===== src/rtl/bcd_arb_pkg.sv =====
// Shared state encoding and constants for the BCD converter arbiter.
package bcd_arb_pkg;

    typedef enum logic [0:0] {
        StIdle = 1'b0,
        StWait = 1'b1
    } arb_state_e;

    localparam int unsigned DefaultTimeoutCycles = 64;
    localparam int unsigned DefaultNumReq        = 4;
    localparam int unsigned DefaultIdWidth       = $clog2(DefaultNumReq);

    // Index width for a requester count; never below one bit.
    function automatic int unsigned id_width(input int unsigned num_req);
        return (num_req > 1) ? $clog2(num_req) : 1;
    endfunction

endpackage


===== src/rtl/rr_priority_picker.sv =====
// Combinational round-robin picker: first asserted request at or above ptr, wrapping upward.
module rr_priority_picker
    import bcd_arb_pkg::*;
#(
    parameter int unsigned NUM_REQ = DefaultNumReq,
    parameter int unsigned ID_W    = DefaultIdWidth
) (
    input  logic [NUM_REQ-1:0] req,
    input  logic [ID_W-1:0]    ptr,
    output logic [NUM_REQ-1:0] sel_onehot,
    output logic [ID_W-1:0]    sel_idx,
    output logic               any
);

    logic [ID_W-1:0] idx;

    always_comb begin
        sel_onehot = '0;
        sel_idx    = '0;
        any        = 1'b0;
        idx        = '0;
        for (int unsigned k = 0; k < NUM_REQ; k++) begin
            idx = ID_W'((32'(ptr) + k) % NUM_REQ);
            if (!any && req[idx]) begin
                any             = 1'b1;
                sel_idx         = idx;
                sel_onehot[idx] = 1'b1;
            end
        end
    end

endmodule


===== src/rtl/bcd_conv_arbiter.sv =====
// Round-robin scheduler sharing one binary-to-BCD converter among NUM_REQ requesters.
// Define BCD_ARB_TIMEOUT_EN to add a WAIT watchdog that answers with an error after TIMEOUT_CYCLES.
module bcd_conv_arbiter
    import bcd_arb_pkg::*;
#(
    parameter int unsigned NUM_REQ        = 4,
    parameter int unsigned DATA_WIDTH     = 8,
    parameter int unsigned NUM_DIGS       = 3,
    parameter int unsigned TIMEOUT_CYCLES = DefaultTimeoutCycles
) (
    input  logic                          clk,
    input  logic                          rst,
    input  logic [NUM_REQ-1:0]            req,
    input  logic [NUM_REQ*DATA_WIDTH-1:0] req_data,
    output logic [NUM_REQ-1:0]            gnt,
    output logic                          resp_valid,
    output logic [$clog2(NUM_REQ)-1:0]    resp_id,
    output logic [4*NUM_DIGS-1:0]         resp_digs,
    output logic                          resp_err,
    output logic                          conv_en,
    output logic [DATA_WIDTH-1:0]         conv_din,
    input  logic [4*NUM_DIGS-1:0]         conv_digs,
    input  logic                          conv_done
);

    localparam int unsigned IdW = id_width(NUM_REQ);

    if (NUM_REQ < 2) begin : g_chk_num_req
        $error("NUM_REQ must be at least 2");
    end
    if (TIMEOUT_CYCLES < 1) begin : g_chk_timeout
        $error("TIMEOUT_CYCLES must be at least 1");
    end

    arb_state_e              state_q, state_d;
    logic [IdW-1:0]          ptr_q, ptr_d;
    logic [IdW-1:0]          cur_id_q, cur_id_d;
    logic [NUM_REQ-1:0]      gnt_q, gnt_d;
    logic                    conv_en_q, conv_en_d;
    logic [DATA_WIDTH-1:0]   conv_din_q, conv_din_d;
    logic                    resp_valid_q, resp_valid_d;
    logic [IdW-1:0]          resp_id_q, resp_id_d;
    logic [4*NUM_DIGS-1:0]   resp_digs_q, resp_digs_d;
    logic [IdW-1:0]          next_ptr;

    logic [NUM_REQ-1:0]      pick_onehot;
    logic [IdW-1:0]          pick_idx;
    logic                    pick_any;

    rr_priority_picker #(
        .NUM_REQ (NUM_REQ),
        .ID_W    (IdW)
    ) u_picker (
        .req        (req),
        .ptr        (ptr_q),
        .sel_onehot (pick_onehot),
        .sel_idx    (pick_idx),
        .any        (pick_any)
    );

    assign next_ptr = (cur_id_q == IdW'(NUM_REQ - 1)) ? '0 : cur_id_q + 1'b1;

`ifdef BCD_ARB_TIMEOUT_EN
    localparam int unsigned CntW = (TIMEOUT_CYCLES > 1) ? $clog2(TIMEOUT_CYCLES) : 1;

    logic [CntW-1:0] cnt_q, cnt_d;
    logic            resp_err_q, resp_err_d;
`endif

    always_comb begin
        state_d      = state_q;
        ptr_d        = ptr_q;
        cur_id_d     = cur_id_q;
        gnt_d        = '0;
        conv_en_d    = 1'b0;
        conv_din_d   = conv_din_q;
        resp_valid_d = 1'b0;
        resp_id_d    = resp_id_q;
        resp_digs_d  = resp_digs_q;
`ifdef BCD_ARB_TIMEOUT_EN
        cnt_d        = cnt_q;
        resp_err_d   = 1'b0;
`endif
        case (state_q)
            StIdle: begin
                // conv_done seen here is stale and deliberately ignored.
                if (pick_any) begin
                    gnt_d     = pick_onehot;
                    conv_en_d = 1'b1;
                    cur_id_d  = pick_idx;
                    state_d   = StWait;
                    for (int i = 0; i < int'(NUM_REQ); i++) begin
                        if (pick_onehot[i]) begin
                            conv_din_d = req_data[i*DATA_WIDTH +: DATA_WIDTH];
                        end
                    end
`ifdef BCD_ARB_TIMEOUT_EN
                    cnt_d = '0;
`endif
                end
            end
            StWait: begin
                if (conv_done) begin
                    resp_valid_d = 1'b1;
                    resp_id_d    = cur_id_q;
                    resp_digs_d  = conv_digs;
                    ptr_d        = next_ptr;
                    state_d      = StIdle;
`ifdef BCD_ARB_TIMEOUT_EN
                end else if (cnt_q == CntW'(TIMEOUT_CYCLES - 1)) begin
                    resp_valid_d = 1'b1;
                    resp_err_d   = 1'b1;
                    resp_id_d    = cur_id_q;
                    resp_digs_d  = '1;
                    ptr_d        = next_ptr;
                    state_d      = StIdle;
                end else begin
                    cnt_d = cnt_q + 1'b1;
`endif
                end
            end
            default: state_d = StIdle;
        endcase
    end

    always_ff @(posedge clk or negedge rst) begin
        if (!rst) begin
            state_q      <= StIdle;
            ptr_q        <= '0;
            cur_id_q     <= '0;
            gnt_q        <= '0;
            conv_en_q    <= 1'b0;
            conv_din_q   <= '0;
            resp_valid_q <= 1'b0;
            resp_id_q    <= '0;
            resp_digs_q  <= '0;
        end else begin
            state_q      <= state_d;
            ptr_q        <= ptr_d;
            cur_id_q     <= cur_id_d;
            gnt_q        <= gnt_d;
            conv_en_q    <= conv_en_d;
            conv_din_q   <= conv_din_d;
            resp_valid_q <= resp_valid_d;
            resp_id_q    <= resp_id_d;
            resp_digs_q  <= resp_digs_d;
        end
    end

`ifdef BCD_ARB_TIMEOUT_EN
    always_ff @(posedge clk or negedge rst) begin
        if (!rst) begin
            cnt_q      <= '0;
            resp_err_q <= 1'b0;
        end else begin
            cnt_q      <= cnt_d;
            resp_err_q <= resp_err_d;
        end
    end

    assign resp_err = resp_err_q;
`else
    assign resp_err = 1'b0;
`endif

    assign gnt        = gnt_q;
    assign conv_en    = conv_en_q;
    assign conv_din   = conv_din_q;
    assign resp_valid = resp_valid_q;
    assign resp_id    = resp_id_q;
    assign resp_digs  = resp_digs_q;

endmodule

===== config.mk =====
export PLATFORM = asap7
export DESIGN_NAME = bcd_conv_arbiter
export DESIGN_NICKNAME = d
export VERILOG_FILES = /design/src/rtl/bcd_arb_pkg.sv /design/src/rtl/rr_priority_picker.sv /design/src/rtl/bcd_conv_arbiter.sv
export SDC_FILE = /design/constraint.sdc
export NUM_CORES = 1
export LEC_CHECK = 0
export ABC_AREA = 1
export BUFFER_PORTS_ARGS = -buffer_cell BUFx2_ASAP7_75t_R
export CAP_MARGIN = 30
export CORE_MARGIN = 1
export CORE_UTILIZATION = 33
export CORNER = BC
export DETAILED_ROUTE_END_ITERATION = 8
export GPL_ROUTABILITY_DRIVEN = 0
export SYNTH_ARGS = -nofsm -noshare
export SYNTH_HDL_FRONTEND = slang
export SYNTH_SLANG_ARGS = --single-unit

===== constraint.sdc =====
# times in ps, capacitances in fF
create_clock -name clk -period 250 [get_ports clk]
set_input_delay 50 -clock clk [delete_from_list [all_inputs] [get_ports clk]]
set_output_delay 50 -clock clk [all_outputs]
set_load 5 [all_outputs]

==> results of run 1 <==
==> Yosys cell counts <==
cell type	count
DFFASRHQNx1	33
INVx1	49
OA21x2	2
AO22x1	2
BUFx12f	2
NAND2x2	5
NAND3x1	1
NOR2x1	28
AND2x2	7
AOI21x1	26
AO21x1	32
TIEHIx1	1
AND3x1	3
XOR2x1	1
BUFx3	1
AND4x1	1
NOR2x2	3
INVx2	2
NAND2x1	29
OAI21x1	34
BUFx6f	2
BUFx2	4
TIELOx1	1
INVx3	2
XNOR2x1	1
NAND3x2	1
==> stage by stage <==
step / hold slack, ps / instances / utilization, %
2_1_floorplan: 33.1 / 305 / -
3_3_place_gp: 41.0 / 466 / 43.9
3_5_place_dp: 41.2 / 466 / 43.9
4_1_cts: 21.2 / 478 / 45.0
5_1_grt: 19.4 / 490 / 47.1
6_report: 22.2 / 490 / 47.1
==> path summary, 6_finish.rpt <==
path	from	to	slack (ps)	cells past startpoint
setup / recovery	ptr_q[0]	conv_din[3]	-0.5	14
hold / removal	conv_digs[2]	resp_digs[2]	22	2
setup reg to reg	ptr_q[0]	conv_din[3]	-0.5	14
hold reg to reg	cur_id_q[1]	cur_id_q[1]	42	1
max in group asynchronous	rst	ptr_q[0]	200	1
min in group asynchronous	rst	conv_en	28	1
==> metal layers <==
layer	global-route usage, %	vias up	wire, µm
M2	14.0	1468	304
M1	-	1106	-
M6	0	0	0
M4	1.84	48	53
M5	2.52	0	46
M3	12.2	150	353
M7	0	-	0
==> cells by family (layout without fill, tap and decap cells) <==
| family | after synthesis | count (layout) |
|---|---|---|
| other | 2 | 34 |
| xor gates and xnor gates | 2 | 2 |
| AOI/OAI and AO/OA | 96 | 96 |
| DFF | 33 | 33 |
| and+or+nand+nor | 78 | 78 |
| buffers and inverters | 62 | 173 |
==> report_power, final <==
group / switching [W] / internal [W]
registers: 0.0000692 / 0.000340
clock network: 0.0000690 / 0.0000521
logic: 0.000969 / 0.000701
==> final cells by class <==
cell class                      instances  area, µm²  area share [%]
Clock buffer                            7      0.612            1.28
Clock inverter                          1     0.0729           0.152
Timing Repair Buffer                  112       9.48            19.8
Inverter                               53       2.48            5.18
Tie cell                               34       1.49            3.11
Sequential cell                        33       12.5            26.2
Tap cell                               74       2.16            4.51
Multi-Input combinational cell        176       19.0            39.8
==> registers in the layout, indices dropped and copies added, names as in the netlist <==
name	flops
resp_id	2
cur_id_q	2
resp_valid	1
conv_en	1
gnt	4
state_q	1
ptr_q	2
resp_digs	12
conv_din	8
==> repair_timing <==
action | CTS | global route
cloned | 0 | 1
setup buffers | 4 | 11
endpoints found under the setup margin | 8 | 9
gates resized for setup | 1 | 25
pin swaps | 0 | 26
==> results.py, run 1 <==
metrics = {
    "synth": {
        "synth_cells": 273,
        "synth_sequential_area_ratio_pct": 36.4,
        "synth_top_area_cell": "DFFASRHQNx1",
        "synth-xor-area-share_pct": 1.02,
        "synth_compound_gate_area_share_pct": 29.8,
        "synth.top_cells.by_area": "DFFASRHQNx1 (36%), OAI21x1 (12%), AOI21x1 (8.8%), AO21x1 (8.1%), NAND2x1 (7.4%)",
        "synth-adder-area-share_pct": 0,
        "combinational_family_with_the_most_area_after_synthesis": "compound AO/OA/AOI/OAI gates",
        "mappedNetlistArea_um2": 34.4,
        "synth.avg_cell_area_um2": 0.126,
        "synth.yosys.warnings": 1,
        "ys_types": 26,
        "post-synth-top-area-fraction_pct": 36.4,
        "ys_seq_elements": 33,
        "synth_simple_gate_area_share_pct": 22.0,
    },
    "setup_path": {
        "critPathRequiredTime_ps": 275,
        "data_arrival_time_of_the_critical_path_ps": 275,
        "critical_path_peak_fanout": 6,
        "max_stage_delay_ps": 49,
        "worstSetupPathType": "register to register",
        "setup.worst_path.start_class": "register",
        "crit_chain": "BUFx6f -> BUFx6f -> NOR2x2 -> NOR2x2 -> NOR2x1 -> OAI21x1 -> OAI21x1 -> NAND2x1 -> INVx2 -> AOI21x1 -> BUFx6f -> NAND2x1 -> AOI21x1 -> OAI21x1",
        "crit_path_top_delay_cell": "DFFASRHQNx1",
        "end_kind": "register",
        "worstPathBufferInverterCount": 4,
        "timing.critical_path.max_delay_family": "buffers and inverters",
    },
    "timing": {
        "period_share_pct": 100,
        "final.setup_skew_ps": 2.86,
        "fmaxAchievable_ghz": 3.99,
        "hold_violations": 0,
        "setup_repair_after_global_routing_missed_its_margin": "true",
        "setup_total_neg_slack_ps": -0.528,
        "final_critical_path_setup_slack_ps": -0.528,
        "slew_headroom_pct": 66.1,
        "report.final.setup_viol": 1,
        "slew_viol_final": 0,
        "post-route-min-period_ps": 251,
        "worst_pin_slew_ps": 109,
    },
    "die": {
        "placement_rows": 37,
        "chipWidth_um": 12.2,
        "initial_utilization_pct": 33.9,
        "fp.dieH_um": 12.2,
        "pin_count": 80,
        "core_um2": 101,
        "dieArea_um2": 149,
    },
    "routing": {
        "routed_wirelength_um": 757,
        "via_per_instance_ratio": 5.66,
        "first_iter_violations": 46,
        "detail_route.wl_per_cell_um": 1.54,
        "drcViolationCount": 0,
        "postRouteAntennaNets": 0,
        "routed-via-count": 2772,
        "firstDrtPassIters": 4,
    },
    "status": {
        "outcome": "finished with violations",
        "failed_checks": "setup timing",
    },
    "power": {
        "power.density_cell_area_mw_per_mm2": 46000,
        "total_power_w": 0.00220,
        "worst_ir_drop_vdd_v": 0.0124,
        "leakagePower_nw": 24.1,
    },
    "clocking": {
        "cts_inserted_buffers": 5,
        "worst_skew_pair.late_latency_ps": 38,
        "cts.sinks": 33,
        "clk_root_buffer_cell": "BUFx2",
        "cts.hold.buffers_added": 0,
        "htreeDepth": 2,
        "max-clock-path-buffers": 2,
        "clock_slew_at_reported_path_ffs_ps": 23,
        "cts_tree": "done",
    },
    "final_layout": {
        "final_cell_mix": "BUFx2 (84), INVx1 (48), OAI21x1 (34)",
        "layout.filler_cells": 577,
        "finalNetCount": 466,
        "num_antenna_cells": 0,
        "postLayoutCellArea_um2": 47.8,
        "mostFrequentLayoutCell": "BUFx2",
        "post_route_cells_drive_above_1_share_pct": 37.3,
        "areaGrowthSynthToFinish_pct": 39.0,
    },
    "placement": {
        "io_buffer_count": 78,
        "detailed_place_hpwl_um": 611,
        "dp_worst_setup_slack_ps": 0.243,
        "postPlaceCellArea_um2": 44.5,
    },
    "global_routing": {
        "grt_pass1_vias": 2683,
        "gr-total-overflow": 0,
        "grt_start_max_net_pins": 34,
        "first_pass_grt_wire_length_mm": 1.22,
        "track_usage_pct": 6.23,
    },
    "run": {
        "maxCapViolations": 0,
    },
    "hold_path": {
        "worst_hold_path_type": "primary input to register",
    },
}
Power figures use the tool's default switching activity.
==> run 2: changes to the inputs <==
==> constraint.sdc (replaced) <==
# times in ps, capacitances in fF
create_clock -name clk -period 250 [get_ports clk]
set_input_delay 12.5 -clock clk [delete_from_list [all_inputs] [get_ports clk]]
set_output_delay 12.5 -clock clk [all_outputs]
set_load 5 [all_outputs]
==> run 2 against run 1 <==
The run now ends clean. Total power shrank 3.5%. Combinational power down 7%. Sequential power is 2% higher. Die area unchanged. Clock power is 26% higher. First-iteration DRC count shrank 30%. Utilization rose by 2.7 points. Largest power group unchanged. Critical endpoint unchanged. Non-clock buffer count grew 46.
==> results.py, run 2 (synthesis results as in run 1) <==
metrics = {
    "status": {
        "outcome": "complete, no violations",
    },
    "timing": {
        "post-route-min-period_ps": 248,
        "slew_headroom_pct": 66.0,
        "final.setup_skew_ps": 2.80,
        "hold_violations": 0,
        "setup_repair_after_global_routing_missed_its_margin": "true",
        "fmaxAchievable_ghz": 4.03,
        "report.final.setup_viol": 0,
        "worst_pin_slew_ps": 109,
        "setup_total_neg_slack_ps": 0,
        "final_critical_path_setup_slack_ps": 1.78,
        "slew_viol_final": 0,
        "period_share_pct": 99.3,
    },
    "routing": {
        "postRouteAntennaNets": 0,
        "routed-via-count": 2884,
        "m4WireLength_um": 62,
        "drcViolationCount": 0,
        "firstDrtPassIters": 4,
        "routed_wirelength_um": 776,
        "first_iter_violations": 32,
        "dr_wl_m3_um": 357,
        "detail_route.wl_per_cell_um": 1.45,
        "m2_routed_wirelength_after_detailed_routing_um": 310,
        "via_per_instance_ratio": 5.38,
        "routed.top_layer": "M5",
    },
    "setup_path": {
        "setup.worst_path.start_class": "register",
        "worstSetupPathType": "register to register",
        "data_arrival_time_of_the_critical_path_ps": 273,
        "critical_path_peak_fanout": 6,
        "end_kind": "register",
        "reg2reg_depth": 12,
        "critPathRequiredTime_ps": 275,
    },
    "die": {
        "core_um2": 101,
        "dieArea_um2": 149,
        "chipWidth_um": 12.2,
        "pin_count": 80,
        "fp.dieH_um": 12.2,
        "initial_utilization_pct": 33.9,
        "placement_rows": 37,
    },
    "run": {
        "maxCapViolations": 0,
    },
    "final_layout": {
        "post_route_cells_drive_above_1_share_pct": 42.2,
        "largest_register_ffs": 12,
        "final_cell_mix": "BUFx2 (140), INVx1 (49), OAI21x1 (34)",
        "areaGrowthSynthToFinish_pct": 46.9,
        "num_antenna_cells": 0,
        "mostFrequentLayoutCell": "BUFx2",
        "finalNetCount": 512,
    },
    "global_routing": {
        "gr-total-overflow": 0,
        "first_pass_grt_wire_length_mm": 1.29,
        "grt_start_max_net_pins": 34,
        "track_usage_pct": 6.52,
        "grt_pass1_vias": 2895,
    },
    "placement": {
        "dp_worst_setup_slack_ps": 4.17,
        "detailed_place_hpwl_um": 615,
        "io_buffer_count": 78,
    },
    "clocking": {
        "cts_tree": "done",
        "clk_root_buffer_cell": "BUFx2",
        "worst_skew_pair.late_latency_ps": 37,
        "htreeDepth": 2,
        "max-clock-path-buffers": 2,
        "cts.sinks": 33,
        "cts_inserted_buffers": 5,
        "clock_slew_at_reported_path_ffs_ps": 22,
    },
    "power": {
        "leakagePower_nw": 25.2,
        "power.density_cell_area_mw_per_mm2": 42000,
        "worst_ir_drop_vdd_v": 0.00878,
    },
    "hold_path": {
        "worst_hold_path_type": "primary input to async pin",
    },
}
run 2: changes by cell type in the layout (fill, tap and decap cells not counted), moves of 2 or more:
cell | before | now
AND2x2 | 5 | 7
AND2x4 | 2 | 0
BUFx12 | 0 | 2
BUFx2 | 84 | 140
BUFx3 | 20 | 14
BUFx6f | 14 | 9
NAND2x1 | 23 | 26
NAND2x2 | 11 | 8
NOR2x1 | 22 | 24
NOR2x2 | 9 | 7
run 2: where the power goes:
group,internal (W),leakage [nW],switching [W]
Combinational,0.000628,20.7,0.000925
Sequential,0.000340,3.78,0.0000764
Clock,0.0000857,0.718,0.0000676
run 2: layout make-up:
type                       count  area [µm²]
clock buffer                   8       0.904
fill                         551        50.9
inverter                      53        2.43
multi-input combinational    176        18.6
sequential                    33        12.5
tap                           74        2.16
tie                           34        1.49
timing repair buffer         158        12.4
run 2: critical path, cell delays in order (launching register included):
cell and delay, ps:
DFFASRHQNx1 49, BUFx6f 19, BUFx6f 13, XNOR2x1 20
OAI21x1 23, AOI21x1 19, BUFx3 17, AOI21x1 8
OAI21x1 12, BUFx3 19, AO21x1 16, AOI21x1 9
OAI21x1 10
run 2: per-stage QoR:
stage	utilization, %	hold slack [ps]	instances	instance area, µm²	total power, W
final	49.8	0.380	536	50.5	0.00212
after global routing	49.8	0.0579	536	50.5	0.00221
after CTS	48.7	0.0572	529	49.4	0.00207
after detailed placement	43.9	27.7	466	44.5	0.00189
after global placement	43.9	27.6	466	44.5	0.00189
after floorplan	-	-4.40	305	35.9	0.00161
run 2: final timing paths:
kind / startpoint / end / slack, ps
worst max-delay path: ptr_q[0] / conv_din[3] / 2
worst min-delay path: rst / conv_en / 0.4
worst max register to register: ptr_q[0] / conv_din[3] / 2
worst min register to register: cur_id_q[1] / cur_id_q[1] / 42
max in group asynchronous: rst / gnt[0] / 225
min in group clk: req_data[9] / conv_din[1] / 0.4
run 2: per-layer routing:
metal / global-route usage (%) / vias to the layer above
M1: - / 1196
M2: 15.1 / 1497
M3: 12.7 / 145
M4: 1.84 / 46
M5: 2.32 / 0
M6: 0 / 0
M7: 0 / -
run 2: what timing repair did:
item                                    CTS  global route
pin swaps                                 0            19
endpoints found under the setup margin    3             9
endpoints found under the hold margin    56             2
setup buffers                             1             4
resized for setup                         0            11
gates cloned                              0             1
hold buffers                             54             2
==> run 3: changes to the inputs <==
--- a/config.mk
+++ b/config.mk
@@ -5,14 +5,16 @@
 export SDC_FILE = /design/constraint.sdc
 export NUM_CORES = 1
 export LEC_CHECK = 0
-export ABC_AREA = 1
 export BUFFER_PORTS_ARGS = -buffer_cell BUFx2_ASAP7_75t_R
 export CAP_MARGIN = 30
+export CELL_PAD_IN_SITES_DETAIL_PLACEMENT = 1
+export CELL_PAD_IN_SITES_GLOBAL_PLACEMENT = 2
 export CORE_MARGIN = 1
-export CORE_UTILIZATION = 33
+export CORE_UTILIZATION = 29
 export CORNER = BC
 export DETAILED_ROUTE_END_ITERATION = 8
 export GPL_ROUTABILITY_DRIVEN = 0
+export PLACE_DENSITY_LB_ADDON = 0.1
 export SYNTH_ARGS = -nofsm -noshare
 export SYNTH_HDL_FRONTEND = slang
 export SYNTH_SLANG_ARGS = --single-unit
==> run 3 against run 2 <==
Register-to-register slack improved by 37 ps. Final cell count fell by 26%. Die area fell by 6.6%. Clock power fell by 24%. Largest cell class unchanged. Maximum frequency rose by 18%. Critical path depth fell by 7. Total power fell by 63%. Hold slack improved by 2.4 ps. Sequential share of layout area rose by 7.8 points.
==> results.py, run 3 <==
metrics = {
    "setup_path": {
        "regToRegSetupSlack_ps": 39,
        "timing.critical_path.max_delay_family": "compound AO/OA/AOI/OAI gates",
        "data_arrival_time_of_the_critical_path_ps": 238,
        "reg2reg_to": "conv_din[7]",
        "setup.worst_path.start_class": "register",
        "critical_path_peak_fanout": 9,
        "crit_path_top_delay_cell": "DFFASRHQNx1",
        "worstPathBufferInverterCount": 1,
        "regToRegStartpoint": "ptr_q[1]",
        "end_kind": "register",
        "worstSetupPathType": "register to register",
        "reg2reg_depth": 5,
        "setup.worst_path.start": "ptr_q[1]",
        "max_stage_delay_ps": 64,
        "worstSetupPathDepth": 5,
        "critPathRequiredTime_ps": 276,
        "crit_chain": "INVx2 -> AOI21x1 -> OAI21x1 -> AO211x2 -> AO21x2",
    },
    "die": {
        "chipWidth_um": 11.8,
        "fp.dieH_um": 11.8,
        "pin_count": 80,
        "dieArea_um2": 139,
        "initial_utilization_pct": 30.3,
        "placement_rows": 35,
        "core_um2": 91.9,
    },
    "clocking": {
        "worst_skew_pair.late_latency_ps": 39,
        "cts_tree": "done",
        "cts.sinks": 33,
        "cts_inserted_buffers": 5,
        "clk_root_buffer_cell": "BUFx2",
        "htreeDepth": 2,
        "max-clock-path-buffers": 2,
        "clock_slew_at_reported_path_ffs_ps": 26,
    },
    "power": {
        "worst_ir_drop_vdd_v": 0.00355,
        "power.density_cell_area_mw_per_mm2": 20200,
        "leakagePower_nw": 16.9,
    },
    "routing": {
        "routed-via-count": 2307,
        "firstDrtPassIters": 3,
        "via_per_instance_ratio": 5.80,
        "detail_route.wl_per_cell_um": 1.77,
        "drcViolationCount": 0,
        "first_iter_violations": 38,
        "routed_wirelength_um": 703,
        "postRouteAntennaNets": 0,
    },
    "synth": {
        "ys_seq_elements": 33,
        "synth_most_common_cell": "INVx1",
        "post-synth-top-area-fraction_pct": 44.9,
        "synth.cells.most_frequent": "INVx1 (34), DFFASRHQNx1 (33), AO21x1 (26)",
        "synth.top_cells.by_area": "DFFASRHQNx1 (45%), AO21x1 (8.2%), OA211x2 (7.1%), AO211x2 (6.7%), AND3x1 (6.3%)",
        "synth.yosys.warnings": 1,
        "synth_cells": 194,
        "synth_sequential_area_ratio_pct": 44.9,
        "postSynth.topFlopCell": "DFFASRHQNx1",
        "mappedNetlistArea_um2": 27.8,
        "synth.avg_cell_area_um2": 0.144,
        "synth_top_area_cell": "DFFASRHQNx1",
        "async_flop_share_pct": 100,
        "ys_types": 29,
    },
    "timing": {
        "hold_violations": 0,
        "worst_pin_slew_ps": 119,
        "setup_total_neg_slack_ps": 0,
        "slew_headroom_pct": 63.0,
        "slew_viol_final": 0,
        "period_share_pct": 84.4,
        "setup_repair_after_global_routing_missed_its_margin": "false",
        "hold_ws_ps": 2.73,
        "fmaxAchievable_ghz": 4.74,
        "post-route-min-period_ps": 211,
        "report.final.setup_viol": 0,
        "final.setup_skew_ps": 3.22,
    },
    "placement": {
        "io_buffer_count": 78,
        "dp_cells": 367,
        "postPlaceCellArea_um2": 36.2,
        "detailed_place_hpwl_um": 530,
    },
    "final_layout": {
        "num_antenna_cells": 0,
        "mostFrequentLayoutCell": "BUFx2",
        "largest_register_ffs": 12,
        "areaGrowthSynthToFinish_pct": 38.1,
        "finalNetCount": 378,
        "postLayoutCellArea_um2": 38.5,
        "stdcell_count": 398,
        "final_cell_mix": "BUFx2 (106), INVx1 (34), DFFASRHQNx1 (33), TIEHIx1 (33), AO21x1 (26)",
        "post_route_cells_drive_above_1_share_pct": 49.7,
    },
    "run": {
        "maxCapViolations": 0,
    },
    "global_routing": {
        "grt_pass1_vias": 2345,
        "grt_start_max_net_pins": 34,
        "first_pass_grt_wire_length_mm": 1.09,
        "track_usage_pct": 6.21,
        "gr-total-overflow": 0,
    },
    "hold_path": {
        "min_delay_worst_endpoint": "conv_din[7]",
        "hold_path_depth": 3,
        "worst_min_path_start": "req_data[7]",
        "worst_hold_path_type": "primary input to register",
    },
    "status": {
        "outcome": "complete, no violations",
    },
}
==> run 3: worst max path at each step <==
stage | endpoint
after floorplan | conv_din[0]
after global placement | conv_din[1]
after detailed placement | conv_din[3]
after CTS | conv_din[7]
after global routing | conv_din[3]
final | conv_din[7]
==> run 3: repair_timing <==
action / CTS / global route
hold buffers: 17 / 6
hold endpoints to repair: 47 / 6
gates resized for setup: 0 / 0
setup buffers: 0 / 0
==> run 3: kinds of logic (layout without fill, tap and decap cells) <==
| logic type | after synthesis | in the layout | synth area share, % |
|---|---|---|---|
| simple gates | 35 | 35 | 11.3 |
| flops | 33 | 33 | 44.9 |
| compound gates | 78 | 78 | 33.4 |
| other cells | 2 | 34 | 0.314 |
| buf+inv | 45 | 147 | 9.53 |
| xor+xnor | 1 | 1 | 0.576 |
==> run 3: layout make-up <==
type / instances / area, µm²
tap: 70 / 2.04
timing repair buffer: 103 / 7.54
multi-input combinational: 114 / 12.6
tie: 34 / 1.49
clock inverter: 3 / 0.262
fill: 651 / 53.4
clock buffer: 5 / 0.365
inverter: 36 / 1.66
sequential: 33 / 12.5
==> run 3: worst reg2reg max path, stage delays in order (launching register included) <==
cell and delay [ps]:
DFFASRHQNx1 64, INVx2 25, AOI21x1 26, OAI21x1 39
AO211x2 30, AO21x2 14
==> run 3: per-stage QoR <==
step | setup WS [ps] | power, W | utilization, %
finish | 38.9 | 0.000776 | 41.9
CTS | 38.8 | 0.000782 | 41.4
global placement | 45.5 | 0.000661 | 39.4
detailed placement | 43.5 | 0.000661 | 39.4
global route | 32.0 | 0.000808 | 41.9
floorplan | 65.6 | 0.000574 | -
==> run 3: report_power, final <==
part	switching (W)	internal [W]	leakage [nW]	total [W]
clock	0.0000805	0.0000355	0.413	0.000116
combinational	0.000217	0.000181	12.7	0.000398
sequential	0.0000291	0.000233	3.78	0.000263
total	0.000326	0.000450	16.9	0.000776
==> run 3: layer usage <==
layer / wire (µm) / track usage [%] / share of wire (%) / vias up
M7: 0 / 0 / 0 / -
M6: 0 / 0 / 0 / 0
M5: 60 / 3.10 / 8.5 / 0
M4: 45 / 2.18 / 6.4 / 57
M3: 307 / 11.6 / 44 / 117
M2: 289 / 13.8 / 41 / 1231
M1: - / - / - / 902
